**src/rtl/mem_arb_pkg.sv**
```systemverilog
// Shared definitions for the memory arbiter: bus commands, tag width and
// the requester-ownership type stored in the outstanding-load tag table.
package mem_arb_pkg;

  localparam logic [1:0] BUS_NONE  = 2'd0;
  localparam logic [1:0] BUS_LOAD  = 2'd1;
  localparam logic [1:0] BUS_STORE = 2'd2;

  localparam int MEM_TAG_W = 4;
  localparam int ADDR_W    = 64;
  localparam int DATA_W    = 64;

  typedef enum logic {
    OWN_I = 1'b0,
    OWN_D = 1'b1
  } owner_e;

endpackage

```
**src/rtl/mem_arb_if.sv**
```systemverilog
// Request/response bundle between the two requesters, memory and mem_arb.
// slave is the arbiter's view; master is the view of the surrounding system.
interface mem_arb_if #(
  parameter int TAG_W = mem_arb_pkg::MEM_TAG_W
) ();

  logic [1:0]        Imem_cmd_i;
  logic [63:0]       Imem_addr_i;
  logic [1:0]        Dmem_cmd_i;
  logic [63:0]       Dmem_addr_i;
  logic [63:0]       Dmem_data_i;
  logic [TAG_W-1:0]  mem_response_i;
  logic [63:0]       mem_data_i;
  logic [TAG_W-1:0]  mem_tag_i;

  logic [1:0]        mem_cmd_o;
  logic [63:0]       mem_addr_o;
  logic [63:0]       mem_data_o;
  logic [TAG_W-1:0]  Imem_response_o;
  logic [TAG_W-1:0]  Dmem_response_o;
  logic [TAG_W-1:0]  Imem_tag_o;
  logic [63:0]       Imem_data_o;
  logic [TAG_W-1:0]  Dmem_tag_o;
  logic [63:0]       Dmem_data_o;
  logic [TAG_W-1:0]  outstanding_o;
  logic              tag_err_o;

  modport slave (
    input  Imem_cmd_i, Imem_addr_i, Dmem_cmd_i, Dmem_addr_i, Dmem_data_i,
    input  mem_response_i, mem_data_i, mem_tag_i,
    output mem_cmd_o, mem_addr_o, mem_data_o, Imem_response_o, Dmem_response_o,
    output Imem_tag_o, Imem_data_o, Dmem_tag_o, Dmem_data_o, outstanding_o, tag_err_o
  );

  modport master (
    output Imem_cmd_i, Imem_addr_i, Dmem_cmd_i, Dmem_addr_i, Dmem_data_i,
    output mem_response_i, mem_data_i, mem_tag_i,
    input  mem_cmd_o, mem_addr_o, mem_data_o, Imem_response_o, Dmem_response_o,
    input  Imem_tag_o, Imem_data_o, Dmem_tag_o, Dmem_data_o, outstanding_o, tag_err_o
  );

endinterface

```
**src/rtl/mem_arb_tag_tbl.sv**
```systemverilog
// Outstanding-load tag table: one {valid, owner} entry per nonzero tag.
// Allocation takes priority over a same-tag clear in the same cycle.
module mem_tag_tbl
  import mem_arb_pkg::*;
#(
  parameter int TAG_W = mem_arb_pkg::MEM_TAG_W
) (
  input  logic             clk,
  input  logic             rst,
  input  logic             alloc_en_i,
  input  logic [TAG_W-1:0] alloc_tag_i,
  input  owner_e           alloc_owner_i,
  output logic             alloc_busy_o,
  input  logic [TAG_W-1:0] lkup_tag_i,
  input  logic             clr_en_i,
  output logic             valid_o,
  output owner_e           owner_o
);

  localparam int N_ENT = (1 << TAG_W) - 1;

  logic [N_ENT:1] valid_q, valid_d;
  logic [N_ENT:1] owner_q, owner_d;
  logic [N_ENT:0] valid_ext, owner_ext;

  for (genvar gi = 1; gi <= N_ENT; gi++) begin : g_ent
    logic hit_alloc, hit_clr;
    assign hit_alloc    = alloc_en_i && (alloc_tag_i == TAG_W'(gi));
    assign hit_clr      = clr_en_i && (lkup_tag_i == TAG_W'(gi));
    assign valid_d[gi]  = hit_alloc | (valid_q[gi] & ~hit_clr);
    assign owner_d[gi]  = hit_alloc ? logic'(alloc_owner_i) : owner_q[gi];
  end

  always_ff @(posedge clk or posedge rst) begin
    if (rst) begin
      valid_q <= '0;
      owner_q <= '0;
    end else begin
      valid_q <= valid_d;
      owner_q <= owner_d;
    end
  end

  // Tag 0 maps to a permanently invalid slot, so lookups need no guard.
  assign valid_ext    = {valid_q, 1'b0};
  assign owner_ext    = {owner_q, 1'b0};
  assign valid_o      = valid_ext[lkup_tag_i];
  assign owner_o      = owner_e'(owner_ext[lkup_tag_i]);
  assign alloc_busy_o = valid_ext[alloc_tag_i];

endmodule

```
**src/rtl/mem_arb.sv**
```systemverilog
// Two-requester memory arbiter with rotating Imem priority, combinational
// grant/response steering and tag-based routing of load completions.
module mem_arb
  import mem_arb_pkg::*;
#(
  parameter int ABT_VEC_W = 4,
  parameter int MEM_TAG_W = mem_arb_pkg::MEM_TAG_W
) (
  input  logic      clk,
  input  logic      rst,
  mem_arb_if.slave  bus
);

  localparam logic [MEM_TAG_W-1:0] CNT_MAX = {MEM_TAG_W{1'b1}};

  logic [ABT_VEC_W-1:0] abt_vec_q, abt_vec_d;
  logic [MEM_TAG_W-1:0] outstanding_q, outstanding_d;
  logic                 tag_err_q, tag_err_d;

  logic       imem_win, dmem_win;
  logic [1:0] win_cmd;
  owner_e     win_owner;
  logic       alloc_en, alloc_busy, lk_valid, cmpl_en, same_tag_swap;
  owner_e     lk_owner;

  always_comb begin
    imem_win = 1'b0;
    dmem_win = 1'b0;
    if (abt_vec_q[0]) begin
      imem_win = (bus.Imem_cmd_i != BUS_NONE);
      dmem_win = !imem_win && (bus.Dmem_cmd_i != BUS_NONE);
    end else begin
      dmem_win = (bus.Dmem_cmd_i != BUS_NONE);
      imem_win = !dmem_win && (bus.Imem_cmd_i != BUS_NONE);
    end
    win_cmd         = imem_win ? bus.Imem_cmd_i : (dmem_win ? bus.Dmem_cmd_i : BUS_NONE);
    win_owner       = imem_win ? OWN_I : OWN_D;
    bus.mem_cmd_o   = win_cmd;
    bus.mem_addr_o  = imem_win ? bus.Imem_addr_i : (dmem_win ? bus.Dmem_addr_i : '0);
    bus.mem_data_o  = bus.Dmem_data_i;
    bus.Imem_response_o = imem_win ? bus.mem_response_i : '0;
    bus.Dmem_response_o = dmem_win ? bus.mem_response_i : '0;
  end

  assign alloc_en = (win_cmd == BUS_LOAD) && (bus.mem_response_i != '0);

  mem_tag_tbl #(.TAG_W(MEM_TAG_W)) u_tag_tbl (
    .clk           (clk),
    .rst           (rst),
    .alloc_en_i    (alloc_en),
    .alloc_tag_i   (bus.mem_response_i),
    .alloc_owner_i (win_owner),
    .alloc_busy_o  (alloc_busy),
    .lkup_tag_i    (bus.mem_tag_i),
    .clr_en_i      (lk_valid),
    .valid_o       (lk_valid),
    .owner_o       (lk_owner)
  );

  // Completion reads the pre-edge owner, so a same-tag reallocation still
  // routes the finishing load to whoever issued it.
  assign cmpl_en       = lk_valid && !rst;
  assign same_tag_swap = lk_valid && (bus.mem_tag_i == bus.mem_response_i);

  always_comb begin
    bus.Imem_tag_o  = (cmpl_en && lk_owner == OWN_I) ? bus.mem_tag_i  : '0;
    bus.Imem_data_o = (cmpl_en && lk_owner == OWN_I) ? bus.mem_data_i : '0;
    bus.Dmem_tag_o  = (cmpl_en && lk_owner == OWN_D) ? bus.mem_tag_i  : '0;
    bus.Dmem_data_o = (cmpl_en && lk_owner == OWN_D) ? bus.mem_data_i : '0;
  end

  always_comb begin
    abt_vec_d     = {abt_vec_q[0], abt_vec_q[ABT_VEC_W-1:1]};
    outstanding_d = outstanding_q;
    tag_err_d     = tag_err_q;
    case ({alloc_en, lk_valid})
      2'b10: begin
        if (outstanding_q == CNT_MAX) tag_err_d = 1'b1;
        else outstanding_d = outstanding_q + MEM_TAG_W'(1);
      end
      2'b01: begin
        if (outstanding_q == '0) tag_err_d = 1'b1;
        else outstanding_d = outstanding_q - MEM_TAG_W'(1);
      end
      default: ;
    endcase
    if (bus.mem_tag_i != '0 && !lk_valid) tag_err_d = 1'b1;
    if (alloc_en && alloc_busy && !same_tag_swap) tag_err_d = 1'b1;
  end

  always_ff @(posedge clk or posedge rst) begin
    if (rst) begin
      abt_vec_q     <= ABT_VEC_W'(1);
      outstanding_q <= '0;
      tag_err_q     <= 1'b0;
    end else begin
      abt_vec_q     <= abt_vec_d;
      outstanding_q <= outstanding_d;
      tag_err_q     <= tag_err_d;
    end
  end

  assign bus.outstanding_o = outstanding_q;
  assign bus.tag_err_o     = tag_err_q;

endmodule

```
**src/flat_wrapper.sv**
```systemverilog
// flat-port wrapper written by rule: the top's interface ports become plain ports
module mem_arb_flat import mem_arb_pkg::*;
#(
  parameter int ABT_VEC_W = 4,
  parameter int MEM_TAG_W = mem_arb_pkg::MEM_TAG_W
)
  (clk, rst, bus_Imem_cmd_i, bus_Imem_addr_i, bus_Dmem_cmd_i, bus_Dmem_addr_i, bus_Dmem_data_i, bus_mem_response_i, bus_mem_data_i, bus_mem_tag_i, bus_mem_cmd_o, bus_mem_addr_o, bus_mem_data_o, bus_Imem_response_o, bus_Dmem_response_o, bus_Imem_tag_o, bus_Imem_data_o, bus_Dmem_tag_o, bus_Dmem_data_o, bus_outstanding_o, bus_tag_err_o);
  mem_arb_if bus_i ();
  input  logic clk;
  input  logic rst;
  input wire logic [$bits(bus_i.Imem_cmd_i)-1:0] bus_Imem_cmd_i;
  input wire logic [$bits(bus_i.Imem_addr_i)-1:0] bus_Imem_addr_i;
  input wire logic [$bits(bus_i.Dmem_cmd_i)-1:0] bus_Dmem_cmd_i;
  input wire logic [$bits(bus_i.Dmem_addr_i)-1:0] bus_Dmem_addr_i;
  input wire logic [$bits(bus_i.Dmem_data_i)-1:0] bus_Dmem_data_i;
  input wire logic [$bits(bus_i.mem_response_i)-1:0] bus_mem_response_i;
  input wire logic [$bits(bus_i.mem_data_i)-1:0] bus_mem_data_i;
  input wire logic [$bits(bus_i.mem_tag_i)-1:0] bus_mem_tag_i;
  output wire logic [$bits(bus_i.mem_cmd_o)-1:0] bus_mem_cmd_o;
  output wire logic [$bits(bus_i.mem_addr_o)-1:0] bus_mem_addr_o;
  output wire logic [$bits(bus_i.mem_data_o)-1:0] bus_mem_data_o;
  output wire logic [$bits(bus_i.Imem_response_o)-1:0] bus_Imem_response_o;
  output wire logic [$bits(bus_i.Dmem_response_o)-1:0] bus_Dmem_response_o;
  output wire logic [$bits(bus_i.Imem_tag_o)-1:0] bus_Imem_tag_o;
  output wire logic [$bits(bus_i.Imem_data_o)-1:0] bus_Imem_data_o;
  output wire logic [$bits(bus_i.Dmem_tag_o)-1:0] bus_Dmem_tag_o;
  output wire logic [$bits(bus_i.Dmem_data_o)-1:0] bus_Dmem_data_o;
  output wire logic [$bits(bus_i.outstanding_o)-1:0] bus_outstanding_o;
  output wire logic [$bits(bus_i.tag_err_o)-1:0] bus_tag_err_o;
  assign bus_i.Imem_cmd_i = bus_Imem_cmd_i;
  assign bus_i.Imem_addr_i = bus_Imem_addr_i;
  assign bus_i.Dmem_cmd_i = bus_Dmem_cmd_i;
  assign bus_i.Dmem_addr_i = bus_Dmem_addr_i;
  assign bus_i.Dmem_data_i = bus_Dmem_data_i;
  assign bus_i.mem_response_i = bus_mem_response_i;
  assign bus_i.mem_data_i = bus_mem_data_i;
  assign bus_i.mem_tag_i = bus_mem_tag_i;
  assign bus_mem_cmd_o = bus_i.mem_cmd_o;
  assign bus_mem_addr_o = bus_i.mem_addr_o;
  assign bus_mem_data_o = bus_i.mem_data_o;
  assign bus_Imem_response_o = bus_i.Imem_response_o;
  assign bus_Dmem_response_o = bus_i.Dmem_response_o;
  assign bus_Imem_tag_o = bus_i.Imem_tag_o;
  assign bus_Imem_data_o = bus_i.Imem_data_o;
  assign bus_Dmem_tag_o = bus_i.Dmem_tag_o;
  assign bus_Dmem_data_o = bus_i.Dmem_data_o;
  assign bus_outstanding_o = bus_i.outstanding_o;
  assign bus_tag_err_o = bus_i.tag_err_o;
  mem_arb #(.ABT_VEC_W(ABT_VEC_W), .MEM_TAG_W(MEM_TAG_W)) u_core (.clk(clk), .rst(rst), .bus(bus_i));
endmodule
```
**config.mk**
```make
export PLATFORM = asap7
export DESIGN_NAME = mem_arb_flat
export DESIGN_NICKNAME = d
export VERILOG_FILES = /design/src/rtl/mem_arb_pkg.sv /design/src/rtl/mem_arb_if.sv /design/src/rtl/mem_arb_tag_tbl.sv /design/src/rtl/mem_arb.sv /design/src/flat_wrapper.sv
export SDC_FILE = /design/constraint.sdc
export NUM_CORES = 1
export LEC_CHECK = 0
export ABC_AREA = 1
export ABC_CLOCK_PERIOD_IN_PS = 585
export BUFFER_PORTS_ARGS = -buffer_cell BUFx2_ASAP7_75t_R
export CAP_MARGIN = 20
export CORE_AREA = 1 1 17.7 17.9
export CORNER = TC
export DETAILED_ROUTE_END_ITERATION = 7
export DIE_AREA = 0 0 18.7 18.9
export GPL_ROUTABILITY_DRIVEN = 0
export PLACE_DENSITY = 0.62
export SYNTH_ARGS = -nofsm -noshare
export SYNTH_HDL_FRONTEND = slang
export SYNTH_SLANG_ARGS = --single-unit
```
**constraint.sdc**
```tcl
# times in ps, capacitances in fF
create_clock -name clk -period 585 [get_ports clk]
set_input_delay 146.25 -clock clk [delete_from_list [all_inputs] [get_ports clk]]
set_output_delay 146.25 -clock clk [all_outputs]
set_load 1 [all_outputs]
```
==> flow_summary_export.csv <==
group,metric,value,unit
run_status,outcome,"completed",
yosys,synthArstFlopShare,1.000,
placed_design,port_buffers,420,
sta,tightest_slew,170.5,ps
routing,ant_nets,0,
floorplan,core-area,278.4,um^2
floorplan,die_w,18.70,um
clock_tree,cts-root-buf,"BUFx4",
critical_path,cp_max_fo,36,
sta,whs,46.36,ps
routing,route.m3.wl,1207,um
critical_path,worstPathCellList,"BUFx2, BUFx6f, NAND2x2, BUFx4f, NOR2x1, AOI21x1, AO32x1, NOR2x2, NOR2x2, BUFx24, AND2x2, BUFx2",
yosys,synth_top_area_frac,0.2053,
routing,dr.max_layer_used,"M7",
job,drv_cap,0,
yosys,seq_area_frac_synth,0.2053,
pwr,power_per_cell_area,4054,mW/mm^2
floorplan,die_area,353.4,um^2
critical_path,end_kind,"primary output",
sta,fmax,1735,MHz
critical_path,critical_path.startpoint_type,"input port",
clock_tree,cts_buffers,5,
clock_tree,cts.sinks,39,
sta,rsz0062_at_grt,"false",
critical_path,cp_slowest_cell,"AO32x1",
sta,setup_tns,0,ps
yosys,postSynthCellCount,644,
sta,setup_slack,8.557,ps
critical_path,crit_arrival,430,ps
clock_tree,clk_pin_slew,24,ps
yosys,postSynthAreaPerCell,0.1118,um^2
yosys,ys_seq_elements,39,
yosys,synth_area,72.00,um^2
placed_design,pre_cts_slack,10.26,ps
routing,wire_per_inst,2.574,um
worst_hold_path,min_path_type,"reg -> reg",
routing,num_vias,7936,
routing,drt_iter0_markers,240,
yosys,yosysMostFrequentCell,"BUFx2",
yosys,synth_cell_types,33,
final_layout,postLayoutCoreUtil,0.3669,
routing,viasPerCell,6.986,
grt,grt_use_total,0.09273,
final_layout,fin_nets,1282,
yosys,ys.warnings.count,1,
clock_tree,cts_hold_buf,0,
routing,m2_length,910,um
yosys,synth_common_cells,"BUFx2, AND4x1, AO32x1",
routing,dr.pass1.iters,4,
pwr,leakage,87.21,nW
grt,grt_pass1_wl,4158,um
grt,grt_max_degree,76,
grt,overflow,0,
routing,dr_wl_m4,584,um
final_layout,final_cells,1136,
placed_design,dp_hpwl,2488,um
floorplan,initial_core_util,0.2586,
final_layout,drive_gt1_frac,0.5543,
sta,min_period,576.4,ps
final_layout,n_antenna_cell,0,
sta,drv_slew,0,
yosys,synth_top_area_cell,"DFFASRHQNx1",
pwr,ir_drop,2.009,mV
routing,wl,2924,um
placed_design,post-place-cells,1124,
yosys,synth-main-ff-cell,"DFFASRHQNx1",
clock_tree,tritoncts,"done",
clock_tree,clk_latency,56,ps
final_layout,synthToLayoutAreaGrowth,41.88,%
routing,drc,0,
sta,clock_skew,3.564,ps
critical_path,critPathRequiredTime,439,ps
clock_tree,clock_path_buffers,2,
sta,hold_viol_final,0,
clock_tree,h-tree-depth,2,
grt,grt_pass1_vias,7318,
sta,finalCritPeriodShare,0.9854,
yosys,synth_area_leaders,"DFFASRHQNx1, BUFx2, AO32x1, AND4x1, AND2x2",
floorplan,row_count,62,
critical_path,critPathKind,"in -> out",
critical_path,cp_slowest_stage_delay,37,ps
sta,slew_headroom,0.4671,
sta,setup_viol,0,
final_layout,final.fill_count,1428,
floorplan,die_h,18.90,um
floorplan,boundaryPins,549,
-- cell usage in the layout, fill, tap and decap left out, drive strengths merged --
master | synthesis | final
AOI22 | 2 | 2
AO221 | 2 | 2
OAI21 | 8 | 8
AND4 | 68 | 68
OR2 | 2 | 2
NOR2 | 55 | 55
NAND3 | 7 | 7
AND2 | 75 | 75
OR4 | 1 | 1
AO22 | 8 | 8
NAND2 | 49 | 49
DFFASRHQN | 39 | 39
BUF | 121 | 450
OA21 | 11 | 11
FA | 1 | 1
TIEHI | 1 | 39
NOR3 | 8 | 8
AO21 | 30 | 30
XOR2 | 6 | 6
AO32 | 65 | 65
AND3 | 3 | 3
OAI22 | 1 | 1
AOI21 | 8 | 8
XNOR2 | 1 | 1
OR3 | 15 | 15
INV | 57 | 58
-- final timing paths --
path | from | to | slack [ps] | cells after the start
min in group asynchronous | rst | u_core.u_tag_tbl.valid_q[2]$_DFF_PP0_ | 126 | 3
worst min register to register | u_core.abt_vec_q[1]$_DFF_PP0_ | u_core.abt_vec_q[0]$_DFF_PP1_ | 46 | 1
max in group asynchronous | rst | u_core.abt_vec_q[0]$_DFF_PP1_ | 391 | 3
worst max register to register | u_core.abt_vec_q[0]$_DFF_PP1_ | u_core.bus.outstanding_o[2]$_DFFE_PP0P_ | 191 | 11
worst max-delay path | bus_mem_tag_i[0] | bus_Imem_data_o[57] | 9 | 12
worst min-delay path | u_core.abt_vec_q[1]$_DFF_PP0_ | u_core.abt_vec_q[0]$_DFF_PP1_ | 46 | 1
-- stage by stage --
stage	power, mW	cell area (um^2)
final	0.4141	102.1
after global routing	0.4305	102.1
after CTS	0.4146	101.7
after detailed placement	0.3594	100.7
after global placement	0.3588	100.7
after floorplan	0.2878	73.66
-- sequential cells by signal, summed over array words and instances, names as in the netlist --
name	count
u_core.bus.outstanding_o	4
u_core.abt_vec_q	4
u_core.u_tag_tbl.valid_q	15
u_core.bus.tag_err_o	1
u_core.u_tag_tbl.owner_q	15
-- critical path, delay by kind of cell --
| family | cells | cell delay (ps) |
|---|---|---|
| buf+inv | 5 | 120 |
| simple gates | 5 | 101 |
| compound gates | 2 | 47 |
-- cells by family (layout without fill, tap and decap cells) --
kind of cell	count (synthesis)	in the layout	share of synthesized area
other cells	1	39	0.0006075
xor+xnor	7	7	0.01559
compound gates	135	135	0.2080
flops	39	39	0.2053
buf+inv	178	508	0.1703
fa+ha+maj	1	1	0.002835
simple gates	283	283	0.3973
-- final cells by class --
type	count	area (um^2)	share of cell area
multi-input cells	426	44.91	0.4396
repair buffers	443	33.59	0.3289
flip-flops and latches	39	14.78	0.1447
well taps	124	3.616	0.03540
inverters	57	2.581	0.02526
tie cells	39	1.706	0.01670
clock buffers	7	0.8894	0.008707
clock inverters	1	0.07290	0.0007137
-- power breakdown --
| group | switching (mW) | internal (mW) | total [mW] |
|---|---|---|---|
| combinational | 0.126 | 0.119 | 0.245 |
| clock | 0.0265 | 0.0290 | 0.0554 |
| sequential | 0.0170 | 0.0971 | 0.114 |
| total | 0.169 | 0.245 | 0.414 |
-- layer usage --
layer  vias to the layer above  global-route usage
M1                        2896                   -
M2                        3997              0.1784
M3                         778              0.1662
M4                         227             0.06850
M5                          34             0.04558
M6                           4            0.002704
M7                           -            0.001894
-- repair_timing --
item,4_1_cts,5_1_grt
gates resized for setup,0,2
setup endpoints to repair,0,46
setup buffers,0,4
(Power assumes the default switching activity.)
